$ cat src/rtl/complement_conv_nbit.sv
// Chunk-serial complement converter: pass, ones' complement, negate or magnitude, CHUNK bits per clock.
// Optional saturation of the most-negative magnitude is enabled by defining COMPLEMENT_CONV_SAT_EN.
module complement_conv_nbit #(
  parameter int WIDTH = 8,
  parameter int CHUNK = 4
) (
  input  logic             clk,
  input  logic             rst,
  input  logic             start,
  input  logic [1:0]       mode,
  input  logic [WIDTH-1:0] a,
  output logic             busy,
  output logic             done,
  output logic [WIDTH-1:0] result,
  output logic             neg,
  output logic             ovf
);

  localparam int NCH   = WIDTH / CHUNK;
  localparam int IDX_W = (NCH > 1) ? $clog2(NCH) : 1;
  localparam logic [IDX_W-1:0] LAST_IDX = IDX_W'(NCH - 1);
  localparam logic [WIDTH-1:0] SAT_VAL  = {1'b0, {(WIDTH-1){1'b1}}};

  typedef enum logic [1:0] {
    IDLE,
    BUSY,
    DONE
  } state_t;

  state_t           state;
  logic [WIDTH-1:0] a_q;
  logic [1:0]       mode_q;
  logic             carry;
  logic [IDX_W-1:0] idx;
  logic [WIDTH-1:0] acc;

  logic             accept;
  logic             carry_init;
  logic             invert;
  logic [CHUNK-1:0] slice_op;
  logic [CHUNK-1:0] slice_sum;
  logic             slice_cout;
  logic [WIDTH-1:0] next_acc;
  logic             sat_hit;

  assign accept     = start && ((state == IDLE) || (state == DONE));
  assign carry_init = (mode == 2'b10) || ((mode == 2'b11) && a[WIDTH-1]);

  // Magnitude only inverts negative operands; neg holds the latched operand MSB.
  assign invert = (mode_q == 2'b01) || (mode_q == 2'b10) || ((mode_q == 2'b11) && neg);

  always_comb begin
    slice_op = a_q[int'(idx)*CHUNK +: CHUNK];
    if (invert) begin
      slice_op = ~slice_op;
    end
    {slice_cout, slice_sum} = {1'b0, slice_op} + {{CHUNK{1'b0}}, carry};
    next_acc = acc;
    next_acc[int'(idx)*CHUNK +: CHUNK] = slice_sum;
  end

  always_ff @(posedge clk or posedge rst) begin
    if (rst) begin
      state  <= IDLE;
      busy   <= 1'b0;
      done   <= 1'b0;
      result <= '0;
      neg    <= 1'b0;
      carry  <= 1'b0;
      idx    <= '0;
      acc    <= '0;
      a_q    <= '0;
      mode_q <= 2'b00;
    end else begin
      done <= 1'b0;
      case (state)
        IDLE, DONE: begin
          if (accept) begin
            a_q    <= a;
            mode_q <= mode;
            neg    <= a[WIDTH-1];
            carry  <= carry_init;
            idx    <= '0;
            acc    <= '0;
            state  <= BUSY;
            busy   <= 1'b1;
          end else begin
            state <= IDLE;
            busy  <= 1'b0;
          end
        end
        BUSY: begin
          acc   <= next_acc;
          carry <= slice_cout;
          // The final carry-out is dropped: arithmetic wraps modulo 2^WIDTH.
          if (idx == LAST_IDX) begin
            idx    <= '0;
            state  <= DONE;
            busy   <= 1'b0;
            done   <= 1'b1;
            result <= sat_hit ? SAT_VAL : next_acc;
          end else begin
            idx <= idx + IDX_W'(1);
          end
        end
        default: begin
          state <= IDLE;
          busy  <= 1'b0;
        end
      endcase
    end
  end

`ifdef COMPLEMENT_CONV_SAT_EN
  localparam logic [WIDTH-1:0] MIN_VAL = {1'b1, {(WIDTH-1){1'b0}}};

  logic min_q;
  logic ovf_q;

  assign sat_hit = (mode_q == 2'b11) && min_q;

  // ovf changes only together with result, at the end of a conversion.
  always_ff @(posedge clk or posedge rst) begin
    if (rst) begin
      min_q <= 1'b0;
      ovf_q <= 1'b0;
    end else if (accept) begin
      min_q <= (a == MIN_VAL);
    end else if ((state == BUSY) && (idx == LAST_IDX)) begin
      ovf_q <= sat_hit;
    end
  end

  assign ovf = ovf_q;
`else
  assign sat_hit = 1'b0;
  assign ovf     = 1'b0;
`endif

endmodule

$ cat config.mk
export PLATFORM = asap7
export DESIGN_NAME = complement_conv_nbit
export DESIGN_NICKNAME = d
export VERILOG_FILES = /design/src/rtl/complement_conv_nbit.sv
export SDC_FILE = /design/constraint.sdc
export NUM_CORES = 1
export LEC_CHECK = 0
export BUFFER_PORTS_ARGS = -buffer_cell BUFx4_ASAP7_75t_R
export CORE_MARGIN = 2.5
export CORE_UTILIZATION = 50
export CORNER = WC
export DETAILED_ROUTE_END_ITERATION = 16
export GPL_TIMING_DRIVEN = 0
export PLACE_DENSITY = 0.75
export SLEW_MARGIN = 20
export SYNTH_ARGS = -nofsm -noshare
export SYNTH_HDL_FRONTEND = slang
export SYNTH_SLANG_ARGS = --single-unit
$ cat constraint.sdc
# times in ps, capacitances in fF
create_clock -name clk -period 415 [get_ports clk]
set_clock_uncertainty 20 [all_clocks]
set_input_delay 83 -clock clk [delete_from_list [all_inputs] [get_ports clk]]
set_output_delay 83 -clock clk [all_outputs]
set_load 1 [all_outputs]
$ cat asap7_excerpts/config.mk
# Some lines of asap7/config.mk
# A value set with ?= is a default, which the design's own settings replace.
export DONT_USE_CELLS          = *x1p*_ASAP7* *xp*_ASAP7*
export DONT_USE_CELLS          += SDF* ICG*
export PLACE_DENSITY ?= 0.60
export MIN_ROUTING_LAYER       ?= M2
export MIN_CLK_ROUTING_LAYER   ?= M4
export MAX_ROUTING_LAYER       ?= M7
$ cat asap7_excerpts/tech.lef
# Some lines of asap7/lef/asap7_tech_1x_201209.lef
LAYER M2
  TYPE ROUTING ;
  DIRECTION HORIZONTAL ;
  WIDTH 0.018 ;
  PITCH 0.045 0.036 ;
END M2
LAYER M3
  TYPE ROUTING ;
  DIRECTION VERTICAL ;
  PITCH 0.036 ;
  WIDTH 0.018 ;
END M3
LAYER M4
  TYPE ROUTING ;
  DIRECTION HORIZONTAL ;
  PITCH 0.048 ;
  WIDTH 0.024 ;
END M4
LAYER M5
  TYPE ROUTING ;
  DIRECTION VERTICAL ;
  PITCH 0.048 ;
  WIDTH 0.024 ;
END M5
LAYER M6
  TYPE ROUTING ;
  DIRECTION HORIZONTAL ;
  PITCH 0.064 ;
  WIDTH 0.032 ;
END M6
LAYER M7
  TYPE ROUTING ;
  DIRECTION VERTICAL ;
  PITCH 0.064 ;
  WIDTH 0.032 ;
  TYPE ROUTING ;
  DIRECTION VERTICAL ;
END M7
# Some lines of asap7/lef/asap7sc7p5t_28_R_1x_220121a.lef
SITE asap7sc7p5t
  CLASS CORE ;
  SIZE 0.054 BY 0.270 ;
END asap7sc7p5t
$ cat asap7_excerpts/setRC.tcl
# Some lines of asap7/setRC.tcl
# Resistance in kohm and capacitance in fF, per um of wire. Final timing uses extracted values instead.
set_layer_rc -layer M2 -resistance 4.62311E-02 -capacitance 1.84542E-01
set_layer_rc -layer M3 -resistance 3.63251E-02 -capacitance 1.53955E-01
set_layer_rc -layer M4 -resistance 2.03083E-02 -capacitance 1.89434E-01
set_layer_rc -layer M5 -resistance 1.93005E-02 -capacitance 1.71593E-01
set_layer_rc -layer M6 -resistance 1.18619E-02 -capacitance 1.76146E-01
set_layer_rc -layer M7 -resistance 1.25311E-02 -capacitance 1.47030E-01
set_wire_rc -signal -resistance 3.23151E-02 -capacitance 1.73323E-01
set_wire_rc -clock -resistance 5.13971E-02 -capacitance 1.44549E-01
$ cat asap7_excerpts/cells.lib
/* Excerpt of the cell library that the flow read, with its values unchanged. Cells: for some kinds
   of gate, the type with the most total area after synthesis (run 1). It also covers part of the
   worst setup path after synthesis (run 1). Delay tables are given for some arcs of that path.
   Where several tables fit an arc's edges, the slowest sets its delay; tables that set no delay on
   this path are left out. All files have the units and conditions of the first. Everything else is
   left out. */
/* asap7/lib/NLDM/asap7sc7p5t_AO_RVT_SS_nldm_211120.lib.gz */
library (asap7sc7p5t_AO_RVT_SS_nldm_211120) {
  delay_model : table_lookup;
  capacitive_load_unit (1,ff);
  leakage_power_unit : "1pW";
  time_unit : "1ps";
  voltage_unit : "1V";
  input_threshold_pct_fall : 50;
  input_threshold_pct_rise : 50;
  nom_temperature : 100;
  nom_voltage : 0.63;
  output_threshold_pct_fall : 50;
  output_threshold_pct_rise : 50;
  slew_lower_threshold_pct_fall : 10;
  slew_lower_threshold_pct_rise : 10;
  slew_upper_threshold_pct_fall : 90;
  slew_upper_threshold_pct_rise : 90;
  operating_conditions (PVT_0P63V_100C) {
    process : 1;
    temperature : 100;
    voltage : 0.63;
  }
  lu_table_template (delay_template_7x7_x1) {
    variable_1 : input_net_transition;
    variable_2 : total_output_net_capacitance;
  }
  cell (AO21x1_ASAP7_75t_R) {
    area : 0.08748;
    leakage_power () {
      value : 1595.57;
    }
    pin (Y) {
      direction : output;
      function : "(A1 * A2) + (B)";
      timing () {
        related_pin : "B";
        timing_sense : positive_unate;
        timing_type : combinational;
        when : "(!A1 * A2)";
        cell_fall (delay_template_7x7_x1) {
          index_1 ("5, 10, 20, 40, 80, 160, 320");
          index_2 ("0.72, 1.44, 2.88, 5.76, 11.52, 23.04, 46.08");
          values ( \
            "31.2939, 35.9284, 43.8623, 58.3496, 86.4216, 142.189, 253.517", \
            "32.5565, 37.1781, 45.1118, 59.6041, 87.6796, 143.442, 254.774", \
            "34.9007, 39.5338, 47.4676, 61.9615, 90.0488, 145.816, 257.153", \
            "39.6074, 44.2429, 52.202, 66.7101, 94.7986, 150.574, 261.908", \
            "46.4002, 51.3717, 59.6695, 74.382, 102.516, 158.295, 269.628", \
            "56.1711, 61.4026, 69.9784, 84.9869, 113.421, 169.265, 280.581", \
            "69.7435, 75.4813, 84.6152, 100.108, 128.731, 184.926, 296.471" \
          );
        }
      }
    }
    pin (A1) {
      direction : input;
      capacitance : 0.514506;
      rise_capacitance : 0.514506;
      fall_capacitance : 0.50706;
    }
    pin (A2) {
      direction : input;
      capacitance : 0.528252;
      rise_capacitance : 0.528014;
      fall_capacitance : 0.528252;
    }
    pin (B) {
      direction : input;
      capacitance : 0.529141;
      rise_capacitance : 0.525341;
      fall_capacitance : 0.529141;
    }
  }
}
/* asap7/lib/NLDM/asap7sc7p5t_OA_RVT_SS_nldm_211120.lib.gz */
library (asap7sc7p5t_OA_RVT_SS_nldm_211120) {
  lu_table_template (delay_template_7x7_x1) {
    variable_1 : input_net_transition;
    variable_2 : total_output_net_capacitance;
  }
  cell (OA21x2_ASAP7_75t_R) {
    area : 0.10206;
    leakage_power () {
      value : 2495.68;
    }
    pin (Y) {
      direction : output;
      function : "(A1 * B) + (A2 * B)";
    }
    pin (A1) {
      direction : input;
      capacitance : 0.513005;
      rise_capacitance : 0.508331;
      fall_capacitance : 0.513005;
    }
    pin (A2) {
      direction : input;
      capacitance : 0.542924;
      rise_capacitance : 0.542924;
      fall_capacitance : 0.542145;
    }
    pin (B) {
      direction : input;
      capacitance : 0.531608;
      rise_capacitance : 0.531608;
      fall_capacitance : 0.525547;
    }
  }
  cell (OAI21x1_ASAP7_75t_R) {
    area : 0.11664;
    pin (Y) {
      direction : output;
      function : "(!A1 * !A2) + (!B)";
      timing () {
        related_pin : "A2";
        timing_sense : negative_unate;
        timing_type : combinational;
        cell_rise (delay_template_7x7_x1) {
          index_1 ("5, 10, 20, 40, 80, 160, 320");
          index_2 ("0.72, 1.44, 2.88, 5.76, 11.52, 23.04, 46.08");
          values ( \
            "15.0176, 19.6374, 28.8024, 47.0691, 83.5024, 156.346, 302.021", \
            "16.3733, 20.9956, 30.1969, 48.4706, 84.9119, 157.78, 303.42", \
            "18.913, 23.5581, 32.7193, 51.0865, 87.5827, 160.341, 305.983", \
            "23.016, 28.2691, 37.8724, 56.1437, 92.663, 165.4, 311.097", \
            "28.5238, 35.1494, 46.5346, 66.335, 102.907, 175.657, 321.127", \
            "35.9965, 44.2445, 58.6975, 82.664, 122.738, 195.824, 341.827", \
            "45.8572, 56.72, 75.1071, 105.351, 154.094, 237.068, 381.341" \
          );
        }
      }
    }
    pin (A1) {
      direction : input;
      capacitance : 1.02824;
      rise_capacitance : 1.02824;
      fall_capacitance : 1.01848;
    }
    pin (A2) {
      direction : input;
      capacitance : 0.874367;
      rise_capacitance : 0.874367;
      fall_capacitance : 0.872499;
    }
    pin (B) {
      direction : input;
      capacitance : 1.16756;
      rise_capacitance : 1.16664;
      fall_capacitance : 1.16756;
    }
  }
}
/* asap7/lib/NLDM/asap7sc7p5t_SEQ_RVT_SS_nldm_220123.lib */
library (asap7sc7p5t_SEQ_RVT_SS_nldm_220123) {
  cell (DFFASRHQNx1_ASAP7_75t_R) {
    area : 0.37908;
    leakage_power () {
      value : 4004.39;
    }
    pin (QN) {
      direction : output;
      function : "IQN";
    }
    pin (CLK) {
      direction : input;
      capacitance : 0.433982;
      rise_capacitance : 0.433982;
      fall_capacitance : 0.433396;
    }
    pin (D) {
      direction : input;
      capacitance : 0.527811;
      rise_capacitance : 0.527811;
      fall_capacitance : 0.521693;
    }
    pin (RESETN) {
      direction : input;
      capacitance : 0.704025;
      rise_capacitance : 0.704025;
      fall_capacitance : 0.701066;
    }
    pin (SETN) {
      direction : input;
      capacitance : 1.02641;
      rise_capacitance : 1.02641;
      fall_capacitance : 1.0259;
    }
    ff (IQN,IQNN) {
      clear : "!SETN";
      clocked_on : "CLK";
      next_state : "!D";
      preset : "!RESETN";
    }
  }
}
/* asap7/lib/NLDM/asap7sc7p5t_SIMPLE_RVT_SS_nldm_211120.lib.gz */
library (asap7sc7p5t_SIMPLE_RVT_SS_nldm_211120) {
  lu_table_template (delay_template_7x7_x1) {
    variable_1 : input_net_transition;
    variable_2 : total_output_net_capacitance;
  }
  cell (AND2x4_ASAP7_75t_R) {
    area : 0.1458;
    pin (Y) {
      direction : output;
      function : "(A * B)";
      timing () {
        related_pin : "A";
        timing_sense : positive_unate;
        timing_type : combinational;
        cell_fall (delay_template_7x7_x1) {
          index_1 ("5, 10, 20, 40, 80, 160, 320");
          index_2 ("2.88, 5.76, 11.52, 23.04, 46.08, 92.16, 184.32");
          values ( \
            "28.6154, 33.2683, 41.2069, 55.7248, 83.9237, 139.918, 251.681", \
            "30.2668, 34.9419, 42.8763, 57.4039, 85.6072, 141.6, 253.367", \
            "33.8165, 38.4801, 46.4199, 60.959, 89.1822, 145.18, 256.948", \
            "41.166, 45.7894, 53.7064, 68.2705, 96.4793, 152.477, 264.248", \
            "52.9337, 57.8123, 65.9665, 80.587, 108.803, 164.814, 276.547", \
            "68.7094, 74.0895, 82.6853, 97.5509, 125.807, 181.814, 293.544", \
            "90.0822, 96.0803, 105.4, 120.829, 149.275, 205.306, 317.226" \
          );
        }
      }
    }
    pin (A) {
      direction : input;
      capacitance : 0.952813;
      rise_capacitance : 0.952813;
      fall_capacitance : 0.933266;
    }
    pin (B) {
      direction : input;
      capacitance : 0.914873;
      rise_capacitance : 0.914334;
      fall_capacitance : 0.914873;
    }
  }
  cell (NAND2x1_ASAP7_75t_R) {
    area : 0.08748;
    leakage_power () {
      value : 1019.9;
    }
    pin (Y) {
      direction : output;
      function : "(!A) + (!B)";
    }
    pin (A) {
      direction : input;
      capacitance : 0.924899;
      rise_capacitance : 0.924899;
      fall_capacitance : 0.89242;
    }
    pin (B) {
      direction : input;
      capacitance : 0.924444;
      rise_capacitance : 0.924352;
      fall_capacitance : 0.924444;
    }
  }
}
# Cells and area after synthesis (run 1), for the excerpt's cell types
[synth_cell_usage]
columns = ["cell", "count", "total_area_um2"]
rows = [
  ["DFFASRHQNx1", 27, 10.235],
  ["OA21x2", 18, 1.837],
  ["NAND2x1", 17, 1.487],
  ["AO21x1", 13, 1.137],
  ["OAI21x1", 4, 0.467],
  ["AND2x4", 3, 0.437],
  ["types not in the excerpt (22)", 70, 6.080],
  ["total", 152, 21.680],
]

# Worst setup path after synthesis (run 1), arc by arc
# No wires, ideal clock.
[synth_path_start]
kind = "register -> register"
launch_clock_arrival_ps = 0.0
[synth_arcs]
columns = ["cell", "arc", "edges", "input_slew_ps", "load_cap_fF", "arc_delay_ps", "t_out_ps"]
rows = [
  ["DFFASRHQNx1", "CLK to QN", "rise to fall", 0.0, 4.15, 111.1, 111.1],
  ["AND2x4", "A to Y", "fall to fall", 71.9, 2.55, 50.0, 161.1],
  ["AO21x1", "B to Y", "fall to fall", 16.4, 2.47, 44.3, 205.4],
  ["OR4x1", "B to Y", "fall to fall", 32.6, 1.45, 65.2, 270.6],
  ["AO21x2", "A2 to Y", "fall to fall", 30.2, 2.24, 45.9, 316.5],
  ["XOR2x2", "A to Y", "fall to fall", 22.8, 0.87, 42.7, 359.2],
  ["OAI21x1", "A2 to Y", "fall to rise", 16.0, 0.53, 16.7, 375.9],
]
[synth_path_end]
arrival_time_ps = 375.9
t_required_ps = 357.4
slack_ps = -18.4

==> results of run 1 <==
## final cells by class
type | instances | area [um2]
Sequential cell | 27 | 10.24
Tie cell | 28 | 1.225
Buffer | 7 | 0.6853
Fill cell | 219 | 12.23
Multi-Input combinational cell | 94 | 9.710
Clock buffer | 4 | 0.4228
Timing Repair Buffer | 39 | 3.703
Inverter | 22 | 1.021
Tap cell | 46 | 1.341
## worst paths after layout
path | start | endpoint | slack, ps | depth (start not counted)
max | idx | acc[3] | -33 | 7
min | a[1] | a_q[1] | 17 | 2
max reg2reg | idx | acc[3] | -33 | 7
min reg2reg | acc[2] | result[2] | 71 | 2
max in group asynchronous | rst | a_q[0] | 238 | 5
min in group asynchronous | rst | state[1] | 20 | 3
## cells in the mapped netlist (all sizes together)
library cell / number
AND4: 1
BUF: 7
OR2: 5
NOR2: 5
NAND2: 17
OA21: 18
DFFASRHQN: 27
OA211: 1
XOR2: 1
OAI21: 4
AO22: 1
TIELO: 1
TIEHI: 1
INV: 22
AND2: 6
AO221: 2
AOI21: 4
AO21: 15
XNOR2: 6
AND3: 4
OR4: 2
OR3: 2
## cells by family after synthesis
kind of cell	share of synthesized area
other cells	0.004035
xor+xnor	0.05245
simple gates	0.1796
compound gates	0.2145
buf+inv	0.07734
flops	0.4721
## routing by layer
layer,vias to the layer above,wire (um)
M7,-,0
M6,0,0
M5,0,17
M4,16,49
M3,71,205
M2,821,138
M1,595,-
## report_power, final
group	internal (mW)	switching, mW	total [mW]
combinational	0.145	0.109	0.254
sequential	0.104	0.0200	0.124
clock	0.0138	0.0179	0.0317
## flip-flops by register name, summed over array words and instances (netlist names), 2 cells and up
| name | count |
|---|---|
| a_q | 7 |
| acc | 4 |
| mode_q | 2 |
| result | 8 |
| state | 2 |
## cells in the final DEF, fill, tap and decap left out, types with 3 or more instances in the layout
cell type	netlist	routed
AOI21x1	4	4
NAND2x1	17	17
DFFASRHQNx1	27	27
BUFx4	0	23
TIEHIx1	1	27
BUFx6f	2	4
BUFx3	2	5
OAI21x1	4	4
OA21x2	18	18
AO21x2	2	4
AO21x1	13	11
AND3x1	4	4
OR2x2	5	5
AND2x4	3	3
INVx1	20	19
XNOR2x2	5	5
NOR2x1	5	5
AND2x2	3	3
BUFx2	3	17
## repair_timing
item / CTS / global route
hold buffers: 1 / 0
endpoints found under the setup margin: 5 / 10
gates cloned: 0 / 0
pin swaps: 5 / 4
gates resized for setup: 2 / 3
setup buffers: 8 / 5
endpoints found under the hold margin: 9 / 0
==> results.md, run 1 <==
- Result of the run: finished, violations left
- Failing checks: negative setup slack
- Count of mapped cells out of synthesis: 152
- Top area cells in the synthesized netlist: DFFASRHQNx1, OA21x2, NAND2x1, AO21x1, INVx1
- Final Max Slew Viols: 0
- Arrival time at the worst endpoint: 477 ps
- Area of the mapped netlist: 21.68 um2
- Global Route M4 Usage: 0.02247
- Core occupancy in the finished layout: 0.6985
- Min Tclk post-route: 448.2 ps
- Floorplan row count: 23
- Wire per inst: 1.539 um
- Area Overhead vs Synth: 30.74%
- Count of endpoints failing hold in the final timing report: 0
- Critical Path Sink Type: register
- Worst endpoint required time: 444 ps
- Area enclosed by the die boundary: 134.2 um2
- CTS H-Tree Depth: 1
- Worst setup timing slack at the placement stage: -32.74 ps
- Total leakage power: 274.1 nW
- Share of the clock period used by the worst path after layout: 1.080
- Transition time of the tightest slew-check pin: 71.74 ps
- Number of buffers added on ports: 23
- Highest ir drop seen on vdd: 5.269 mV
- GR Layer Usage M2: 0.06725
- Setup slack of the critical path after layout: -33.18 ps
- Cell-by-cell trace of the critical path: BUFx6f, AND2x4, AO21x1, OR4x1, AO21x2, XOR2x2, OAI21x1
- FF+latch count, synth: 27
- Number of top-level design ports: 25
- Total via count after detailed routing: 1503
- Kind of cell adding the most delay to the critical path: flip-flops
- Area of placed instances: 26.81 um2
- Clk sink count: 27
- Cell area after layout: 28.34 um2
- Number of iterations in the first detailed-routing pass: 2
- Number of global-route vias before repair: 1415
- CTS root buf: BUFx2
- Master of the slowest instance on the critical path: DFFASRHQNx1
- RSZ-0062 raised after global routing: yes
- Worst-Skew Late Latency: 77 ps
- Setup Viol. Count Final: 5
- Final WL: 411 um
- Highest clock rate: 2.231 GHz
- YS warnings: 1
- Maximum number of pins on one net before global-route repair: 16
- Worst-path maximum fanout: 7
- Total Power: 0.4097 mW
- Routing usage on M3: 0.07946
- Proportion of synthesized chip area in sequential cells: 0.4721
- Detailed-route vias per instance: 5.629
- TritonCTS clock tree: done
- Antenna diodes: 0
- Overall die height: 11.58 um
- Top Usage Layer GRT: M3
- Wire length of the first global-routing pass: 656 um
- Post-route insts no fill: 267
- CP Class: register to register
- Number of buffers added by the clock tree synthesis step: 3
- Dpl hpwl: 334 um
- Total power per unit cell area: 14450 mW/mm2
- Area leader, netlist: DFFASRHQNx1
- Final net count: 235
- Std-Cell Core Area: 40.58 um2
- Fraction of final layout cells sized beyond drive strength 1: 0.4208
- Number of max-capacitance violations reported: 0
- ANT nets after route: 0
- DRC violation total after the first TritonRoute iteration: 42
- GR Overflow Total: 0
- Number of placed instances with taps included: 249
- GRT Util Overall: 0.03712
- WHS: 17.19 ps
- Worst setup SP type: register
- Final weighted congestion in routability-driven placement: 0.4870
- Post-route setup TNS: -103.8 ps
- Library cells used by synthesis: 28
- Remaining max-slew budget at the tightest pin: 0.7758
- Largest stage delay on the critical path: 110 ps
- Residual DRC: 0
- Average cell area after synthesis: 0.1426 um2
- Initial Util: 0.5343
- Worst min path class: input pin to register
- Critical path buffer and inverter count: 1
- Die W: 11.58 um
- Clock-pin slew on the worst setup and hold paths: 72 ps
- Fraction of post-synthesis cell area in the top cell type by area: 0.4721
- Max Root-Sink Buffers: 2
Power figures use the tool's default switching activity.
==> run 2, diff against run 1 <==
Settings changed: BUFFER_PORTS_ARGS -buffer_cell BUFx4_ASAP7_75t_R to not set, CORE_ASPECT_RATIO set to 0.6, DONT_BUFFER_PORTS set to 1, PLACE_DENSITY 0.75 to 0.7, TNS_END_PERCENT set to 30.
==> run 2 against run 1 <==
First-iteration DRC count is 24% higher. Combinational power is 5% lower. Routed wire length is 6.8% higher. The run still ends with negative setup slack unresolved. Utilization is 5.1 points lower. Clock power is 20% lower. Sequential cell count stayed put. Largest cell class unchanged. Non-clock buffer count is 11 lower. Critical endpoint is now acc[2]. Die area is 1.6% higher. Hold slack worse by 13 ps.
==> results.md, run 2 (same netlist as run 1, synthesis figures left out) <==
- Number of global-route vias before repair: 1377 (-2.7%)
- Net Sw Power: 0.1475 mW (+0.64%)
- Max Root-Sink Buffers: 2 (unchanged)
- Number of max-capacitance violations reported: 0 (unchanged)
- CTS H-Tree Depth: 1 (unchanged)
- DRC violation total after the first TritonRoute iteration: 52 (+24%)
- Number of buffers added by the clock tree synthesis step: 3 (unchanged)
- Initial Util: 0.5295 (-0.004763)
- Switch share: 0.3778 (+0.02009)
- Final Max Slew Viols: 0 (unchanged)
- Wire per inst: 1.785 um (+16%)
- Dpl hpwl: 321.1 um (-3.9%)
- RSZ-0062 raised after global routing: yes
- Fraction of final layout cells sized beyond drive strength 1: 0.3905 (-0.03034)
- Number of buffers added on ports: 0 (-100%)
- GR Overflow Total: 0 (unchanged)
- Die W: 13.50 um (+17%)
- Setup Viol. Count Final: 5 (unchanged)
- Post-route insts no fill: 246 (-7.9%)
- Number of top-level design ports: 25 (unchanged)
- Result of the run: finished, violations left
- Startpoint of the worst register-to-register path: mode_q[0]
- Min Tclk post-route: 437.7 ps (-10.47 ps)
- Kind of cell adding the most delay to the critical path: compound AO/OA/AOI/OAI gates
- Clk sink count: 27 (unchanged)
- Total power per unit cell area: 14740 mW/mm2 (+1.9%)
- Arrival time at the worst endpoint: 468 ps (-9 ps)
- Register with the highest flop count: result
- Count of endpoints failing hold in the final timing report: 0 (unchanged)
- Failing checks: negative setup slack
- Layout filler cell count: 222 (+1.4%)
- Setup slack, reg-to-reg: -23 ps (+10 ps)
- Critical Path Sink Type: register
- Total via count after detailed routing: 1524 (+1.4%)
- Worst min path class: input pin to register
- Cell-by-cell trace of the critical path: AND2x4, AO21x2, BUFx3, AO21x1, AO21x1, XNOR2x2, OAI21x1
- Critical path buffer and inverter count: 1 (unchanged)
- Worst endpoint required time: 445 ps (about the same)
- Worst setup SP type: register
- Overall die height: 10.10 um (-13%)
- Area Overhead vs Synth: 22.20%
- Number of iterations in the first detailed-routing pass: 4 (+2)
- Int Pwr: 0.2426 mW (-7.7%)
- Share of the clock period used by the worst path after layout: 1.055 (-0.02522)
- Highest clock rate: 2.285 GHz (+2.4%)
- Std-Cell Core Area: 40.94 um2 (+0.90%)
- Worst-path maximum fanout: 4 (-3)
- Wire length of the first global-routing pass: 675 um (+2.9%)
- Sequential cell fraction of total power: 0.316 (+0.014)
- Antenna diodes: 0 (unchanged)
- CTS root buf: BUFx2
- Most common library cell in the layout ignoring fill and taps: BUFx2
- Area enclosed by the die boundary: 136.4 um2 (+1.6%)
- Top library cells by usage in the layout, fill and taps aside: BUFx2, DFFASRHQNx1, TIEHIx1
- Final WL: 439 um (+6.8%)
- TritonCTS clock tree: done
- Launch point of the critical path: mode_q[0]
- Combinational share of power: 0.619 (about the same)
- Setup slack of the critical path after layout: -22.72 ps (+10.47 ps)
- Number of stages on the worst setup path: 7 (unchanged)
- Master of the slowest instance on the critical path: DFFASRHQNx1
- Detailed-route vias per instance: 6.195 (+10%)
- Floorplan row count: 18 (-22%)
- Number of placed instances with taps included: 215 (-14%)
- Clock share of power: 0.065 (-0.012)
- Total leakage power: 246.1 nW (-10%)
- Most frequent cell on the critical path: AO21x1
- Final net count: 224 (-4.7%)
- End of the worst register-to-register path: acc[2]
- Remaining max-slew budget at the tightest pin: 0.7634 (-0.01241)
- CP Class: register to register
- Transition time of the tightest slew-check pin: 75.71 ps (+3.973 ps)
- GRT Util Overall: 0.03904 (+0.001921)
- R2R cell count: 7 (unchanged)
- Core occupancy in the finished layout: 0.6471 (-0.05145)
- Highest ir drop seen on vdd: 4.267 mV (-19%)
- Maximum number of pins on one net before global-route repair: 18 (+2)
- Largest stage delay on the critical path: 130 ps (+20 ps)
- Flip-flop count of the largest register after layout: 8 (unchanged)
- ANT nets after route: 0 (unchanged)
- Final weighted congestion in routability-driven placement: 0.5449 (+12%)
- End of the critical path: acc[2]
- Largest registers: result: 8 flops, a_q: 7 flops, acc: 4 flops
- Worst-Skew Late Latency: 78 ps (about the same)
- Clock-pin slew on the worst setup and hold paths: 70 ps (about the same)
- Residual DRC: 0 (unchanged)
-- run 2: cell types whose count changed in the layout (fill, tap and decap cells not counted), moves of 2 or more --
cell / change
BUFx4: -23
BUFx6f: -2
BUFx4f: +2
BUFx2: +13
-- run 2: how the worst min path moves through the flow --
stage	slack [ps]	startpoint	end	cells past startpoint
after global routing	0.5	a[4]	a_q[4]	2
after floorplan	78	mode[1]	mode_q[1]	1
final	4	a[4]	a_q[4]	2
after CTS	2	a[3]	a_q[3]	2
after global placement	78	a[6]	a_q[6]	1
after detailed placement	58	rst	state[0]	1
-- run 2: power groups by stage --
stage / Clock, mW / Combinational, mW / Sequential [mW]
after detailed placement: 0 / 0.213 / 0.126
after global placement: 0 / 0.209 / 0.126
after global routing: 0.0271 / 0.254 / 0.125
final: 0.0253 / 0.242 / 0.123
after floorplan: 0 / 0.192 / 0.124
after CTS: 0.0258 / 0.232 / 0.123
-- run 2: metrics by stage --
step	hold slack [ps]	TNS (ps)	total power, mW	worst slack (ps)	area [um2]
floorplan	77.84	-12.79	0.3161	-12.79	22.82
global placement	78.14	-55.15	0.3353	-30.45	23.87
detailed placement	58.41	-66.94	0.3389	-31.19	24.09
CTS	2.325	-53.86	0.3814	-20.21	25.88
global route	0.4568	-114.0	0.4063	-28.96	26.49
finish	4.188	-74.23	0.3904	-22.72	26.49
-- run 2: cell type report --
| cell class | instances | area [um2] | area share |
|---|---|---|---|
| Tie cell | 28 | 1.225 | 0.04623 |
| Tap cell | 36 | 1.050 | 0.03963 |
| Sequential cell | 27 | 10.24 | 0.3864 |
| Buffer | 7 | 0.7436 | 0.02807 |
| Inverter | 22 | 1.006 | 0.03797 |
| Timing Repair Buffer | 28 | 2.231 | 0.08420 |
| Multi-Input combinational cell | 94 | 9.710 | 0.3665 |
| Clock buffer | 4 | 0.2916 | 0.01101 |
-- run 2: worst reg2reg max path, delay by kind of cell (launching register included) --
family                    cells  stage delay, ps
buffers and inverters         1              32
xor gates and xnor gates      1              47
AOI/OAI and AO/OA             4             133
and+or+nand+nor               1              48
DFF                           1             130
-- run 2: per-layer routing --
| layer | routed length [um] | vias to the layer above | global-route usage |
|---|---|---|---|
| M1 | - | 574 | - |
| M2 | 164 | 831 | 0.08454 |
| M3 | 202 | 99 | 0.07416 |
| M4 | 53 | 20 | 0.02278 |
| M5 | 19 | 0 | 0.009463 |
| M6 | 0 | 0 | 0 |
| M7 | 0 | - | 0 |
-- run 2: repair_timing --
action	CTS	global route
gates cloned	0	0
gates resized for setup	3	5
hold buffers	9	2
endpoints found under the hold margin	17	2
pin swaps	2	2
setup buffers	11	5
endpoints found under the setup margin	9	10
==> run 3, diff against run 2 <==
Settings changed: ABC_AREA set to 1, CELL_PAD_IN_SITES_DETAIL_PLACEMENT set to 1, CELL_PAD_IN_SITES_GLOBAL_PLACEMENT set to 1, CORE_UTILIZATION 50 to 44, PLACE_DENSITY 0.7 to not set, PLACE_DENSITY_LB_ADDON set to 0.1.
==> run 3 against run 2 <==
The flow still finishes with violations (negative setup slack). Die area increased by 8.8%. Final area increased by 3.2%. Hold slack improved by 6.3 ps. Maximum frequency increased by 0.78%. Non-clock buffer count unchanged. Critical path type unchanged. Largest cell class unchanged.
==> results.md, run 3 <==
- Result of the run: finished, violations left
- Failing checks: negative setup slack
- Critical Path Sink Type: register
- TritonCTS clock tree: done
- Worst setup SP type: register
- Remaining max-slew budget at the tightest pin: 0.7234 (-0.04004)
- Top library cells by usage in the layout, fill and taps aside: BUFx2, DFFASRHQNx1, TIEHIx1
- Arrival time at the worst endpoint: 462 ps (-5 ps)
- Total via count after detailed routing: 1553 (+1.9%)
- Clock-pin slew on the worst setup and hold paths: 66 ps (-5 ps)
- Cell area after layout: 27.35 um2 (+3.2%)
- Fraction of final layout cells sized beyond drive strength 1: 0.2793 (-0.1112)
- Proportion of synthesized chip area in sequential cells: 0.4637 (-0.008419)
- Wire per inst: 1.938 um (+8.6%)
- GR Overflow Total: 0 (unchanged)
- Average cell area after synthesis: 0.1354 um2 (-5.1%)
- Total Power: 0.4045 mW (+3.6%)
- Residual DRC: 0 (unchanged)
- Library cells used by synthesis: 24 (-14%)
- Number of max-capacitance violations reported: 0 (unchanged)
- GRT Util Overall: 0.04212 (+0.003079)
- Final WL: 504 um (+15%)
- Clk sink count: 27 (unchanged)
- CTS H-Tree Depth: 1 (unchanged)
- Multi-input combinational cell area: 9.914 um2 (+2.1%)
- YS warnings: 1 (unchanged)
- Area leader, netlist: DFFASRHQNx1
- Antenna diodes: 0 (unchanged)
- Setup slack of the critical path after layout: -19.33 ps (+3.393 ps)
- CP Class: register to register
- Core occupancy in the finished layout: 0.5877 (-0.05936)
- Highest clock rate: 2.302 GHz (+0.78%)
- Number of top-level design ports: 25 (unchanged)
- Highest ir drop seen on vdd: 4.246 mV (-0.49%)
- Count of mapped cells out of synthesis: 163 (+7.2%)
- Setup slack, reg-to-reg: -19 ps (+3 ps)
- Worst endpoint required time: 443 ps (-2 ps)
- Main synth FF type: DFFASRHQNx1
- Area of the mapped netlist: 22.07 um2 (+1.8%)
- Total leakage power: 236.7 nW (-3.8%)
- Top area cells in the synthesized netlist: DFFASRHQNx1, NAND2x1, AO21x1, NOR2x1, OAI21x1
- Worst-path maximum fanout: 6 (+2)
- Register with the highest flop count: result
- End of the worst register-to-register path: acc[3]
- Final Max Slew Viols: 0 (unchanged)
- Largest registers: result: 8 flops, a_q: 7 flops, acc: 4 flops
- Area Overhead vs Synth: 23.91%
- Max Root-Sink Buffers: 2 (unchanged)
- Area enclosed by the die boundary: 148.3 um2 (+8.8%)
- WHS: 10.46 ps (+6.277 ps)
- Die W: 14.14 um (+4.8%)
- R2R cell count: 9 (+2)
- Share of the clock period used by the worst path after layout: 1.047 (-0.008175)
- Min Tclk post-route: 434.3 ps (-3.393 ps)
- Final net count: 236 (+5.4%)
- Total power per unit cell area: 14790 mW/mm2 (+0.35%)
- Number of global-route vias before repair: 1519 (+10%)
- Dpl hpwl: 375.7 um (+17%)
- Floorplan row count: 19 (+1)
- CTS root buf: BUFx2
- Detailed-route vias per instance: 5.973 (-3.6%)
- Sequential standard cell area: 10.24 um2 (unchanged)
- Launch point of the critical path: idx
- Commonest cells post-synth: INVx1, DFFASRHQNx1, NAND2x1
- Final weighted congestion in routability-driven placement: 0.5422 (-0.50%)
- Post-route setup TNS: -102.7 ps (-28.49 ps)
- RSZ-0062 raised after global routing: yes
- Count of endpoints failing hold in the final timing report: 0 (unchanged)
- Worst-Skew Late Latency: 76 ps (-2 ps)
- Setup Viol. Count Final: 8 (+3)
- Worst setup timing slack at the placement stage: -35.16 ps (-3.972 ps)
- Fraction of post-synthesis cell area in the top cell type by area: 0.4637 (-0.008419)
- Number of iterations in the first detailed-routing pass: 2 (-2)
- Post-route insts no fill: 260 (+5.7%)
- ANT nets after route: 0 (unchanged)
- Number of placed instances with taps included: 228 (+6.0%)
- DRC violation total after the first TritonRoute iteration: 40 (-23%)
- Area of placed instances: 24.54 um2 (+1.9%)
- End of the critical path: acc[3]
- Number of buffers added on ports: 0 (unchanged)
- Maximum number of pins on one net before global-route repair: 16 (-2)
- Number of buffers added by the clock tree synthesis step: 3 (unchanged)
- Overall die height: 10.49 um (+3.8%)
- Startpoint of the worst register-to-register path: idx
- Worst min path class: input pin to async pin
- Flip-flop count of the largest register after layout: 8 (unchanged)
- Async set-reset flop share out of synthesis: 1.000 (unchanged)
- Transition time of the tightest slew-check pin: 88.52 ps (+12.81 ps)
- Initial Util: 0.4743 (-0.05523)
- Most common library cell in the layout ignoring fill and taps: BUFx2
- FF+latch count, synth: 27 (unchanged)
- Std-Cell Core Area: 46.54 um2 (+14%)
- Layout filler cell count: 355 (+60%)
- Library cell with the highest instance count after synthesis: INVx1
- Wire length of the first global-routing pass: 786 um (+16%)
==> run 3: cell types whose count changed after synthesis, moves of 3 or more <==
cell and change:
OA21x2 -16, OAI21x1 +7, INVx1 +9, AND3x1 +7, NOR2x1 +10, XOR2x2 +5, XNOR2x2 -5, OR2x2 -5
AO21x1 +3, AND2x4 -3
==> run 3: report_power, final <==
group	switching [mW]	internal (mW)
clock network	0.0172	0.00768
registers	0.0166	0.0996
logic	0.150	0.113
total	0.184	0.220
==> run 3: final cells by class <==
type / count / share of cell area
flip-flops and latches: 27 / 0.3742
multi-input cells: 95 / 0.3625
repair buffers: 29 / 0.09062
inverters: 33 / 0.05704
tie cells: 28 / 0.04478
well taps: 38 / 0.04051
plain buffers: 6 / 0.01972
clock buffers: 4 / 0.01066
==> run 3: worst max-delay path, stage by stage, from the launching register on <==
cell         delay (ps)
DFFASRHQNx1         120
BUFx6f               45
BUFx12f              30
NAND2x2              15
OAI21x1              29
XOR2x2               61
NAND2x1              17
OAI21x1              28
NAND2x2              21
OAI21x1              19
==> run 3: timing repair <==
item | 4_1_cts | 5_1_grt
hold buffers | 16 | 3
setup endpoints to repair | 8 | 8
setup buffers | 8 | 1
pin swaps | 9 | 4
hold endpoints to repair | 20 | 3
gates resized for setup | 8 | 1
==> run 3: worst min-delay path by stage <==
stage | startpoint | endpoint | slack [ps] | cells past startpoint
global placement | acc[0] | acc[0] | 67 | 1
floorplan | acc[1] | acc[1] | 64 | 1
finish | rst | result[2] | 10 | 3
detailed placement | rst | result[3] | 63 | 1
global route | rst | result[7] | 4 | 3
CTS | start | mode_q[0] | 1 | 2
==> run 3: kinds of logic after synthesis <==
logic type                Yosys count  synth area share
AOI/OAI and AO/OA                  37            0.1770
xor gates and xnor gates            6           0.04359
buffers and inverters              39           0.09115
DFF                                27            0.4637
other                               2          0.003963
and+or+nand+nor                    52            0.2206
==> run 3: metal layers <==
layer | up-vias | wire, um | global-route usage
M7 | - | 0 | 0
M6 | 0 | 0 | 0
M5 | 0 | 32 | 0.01779
M4 | 20 | 46 | 0.01668
M3 | 77 | 221 | 0.07969
M2 | 864 | 202 | 0.09183
M1 | 592 | - | -
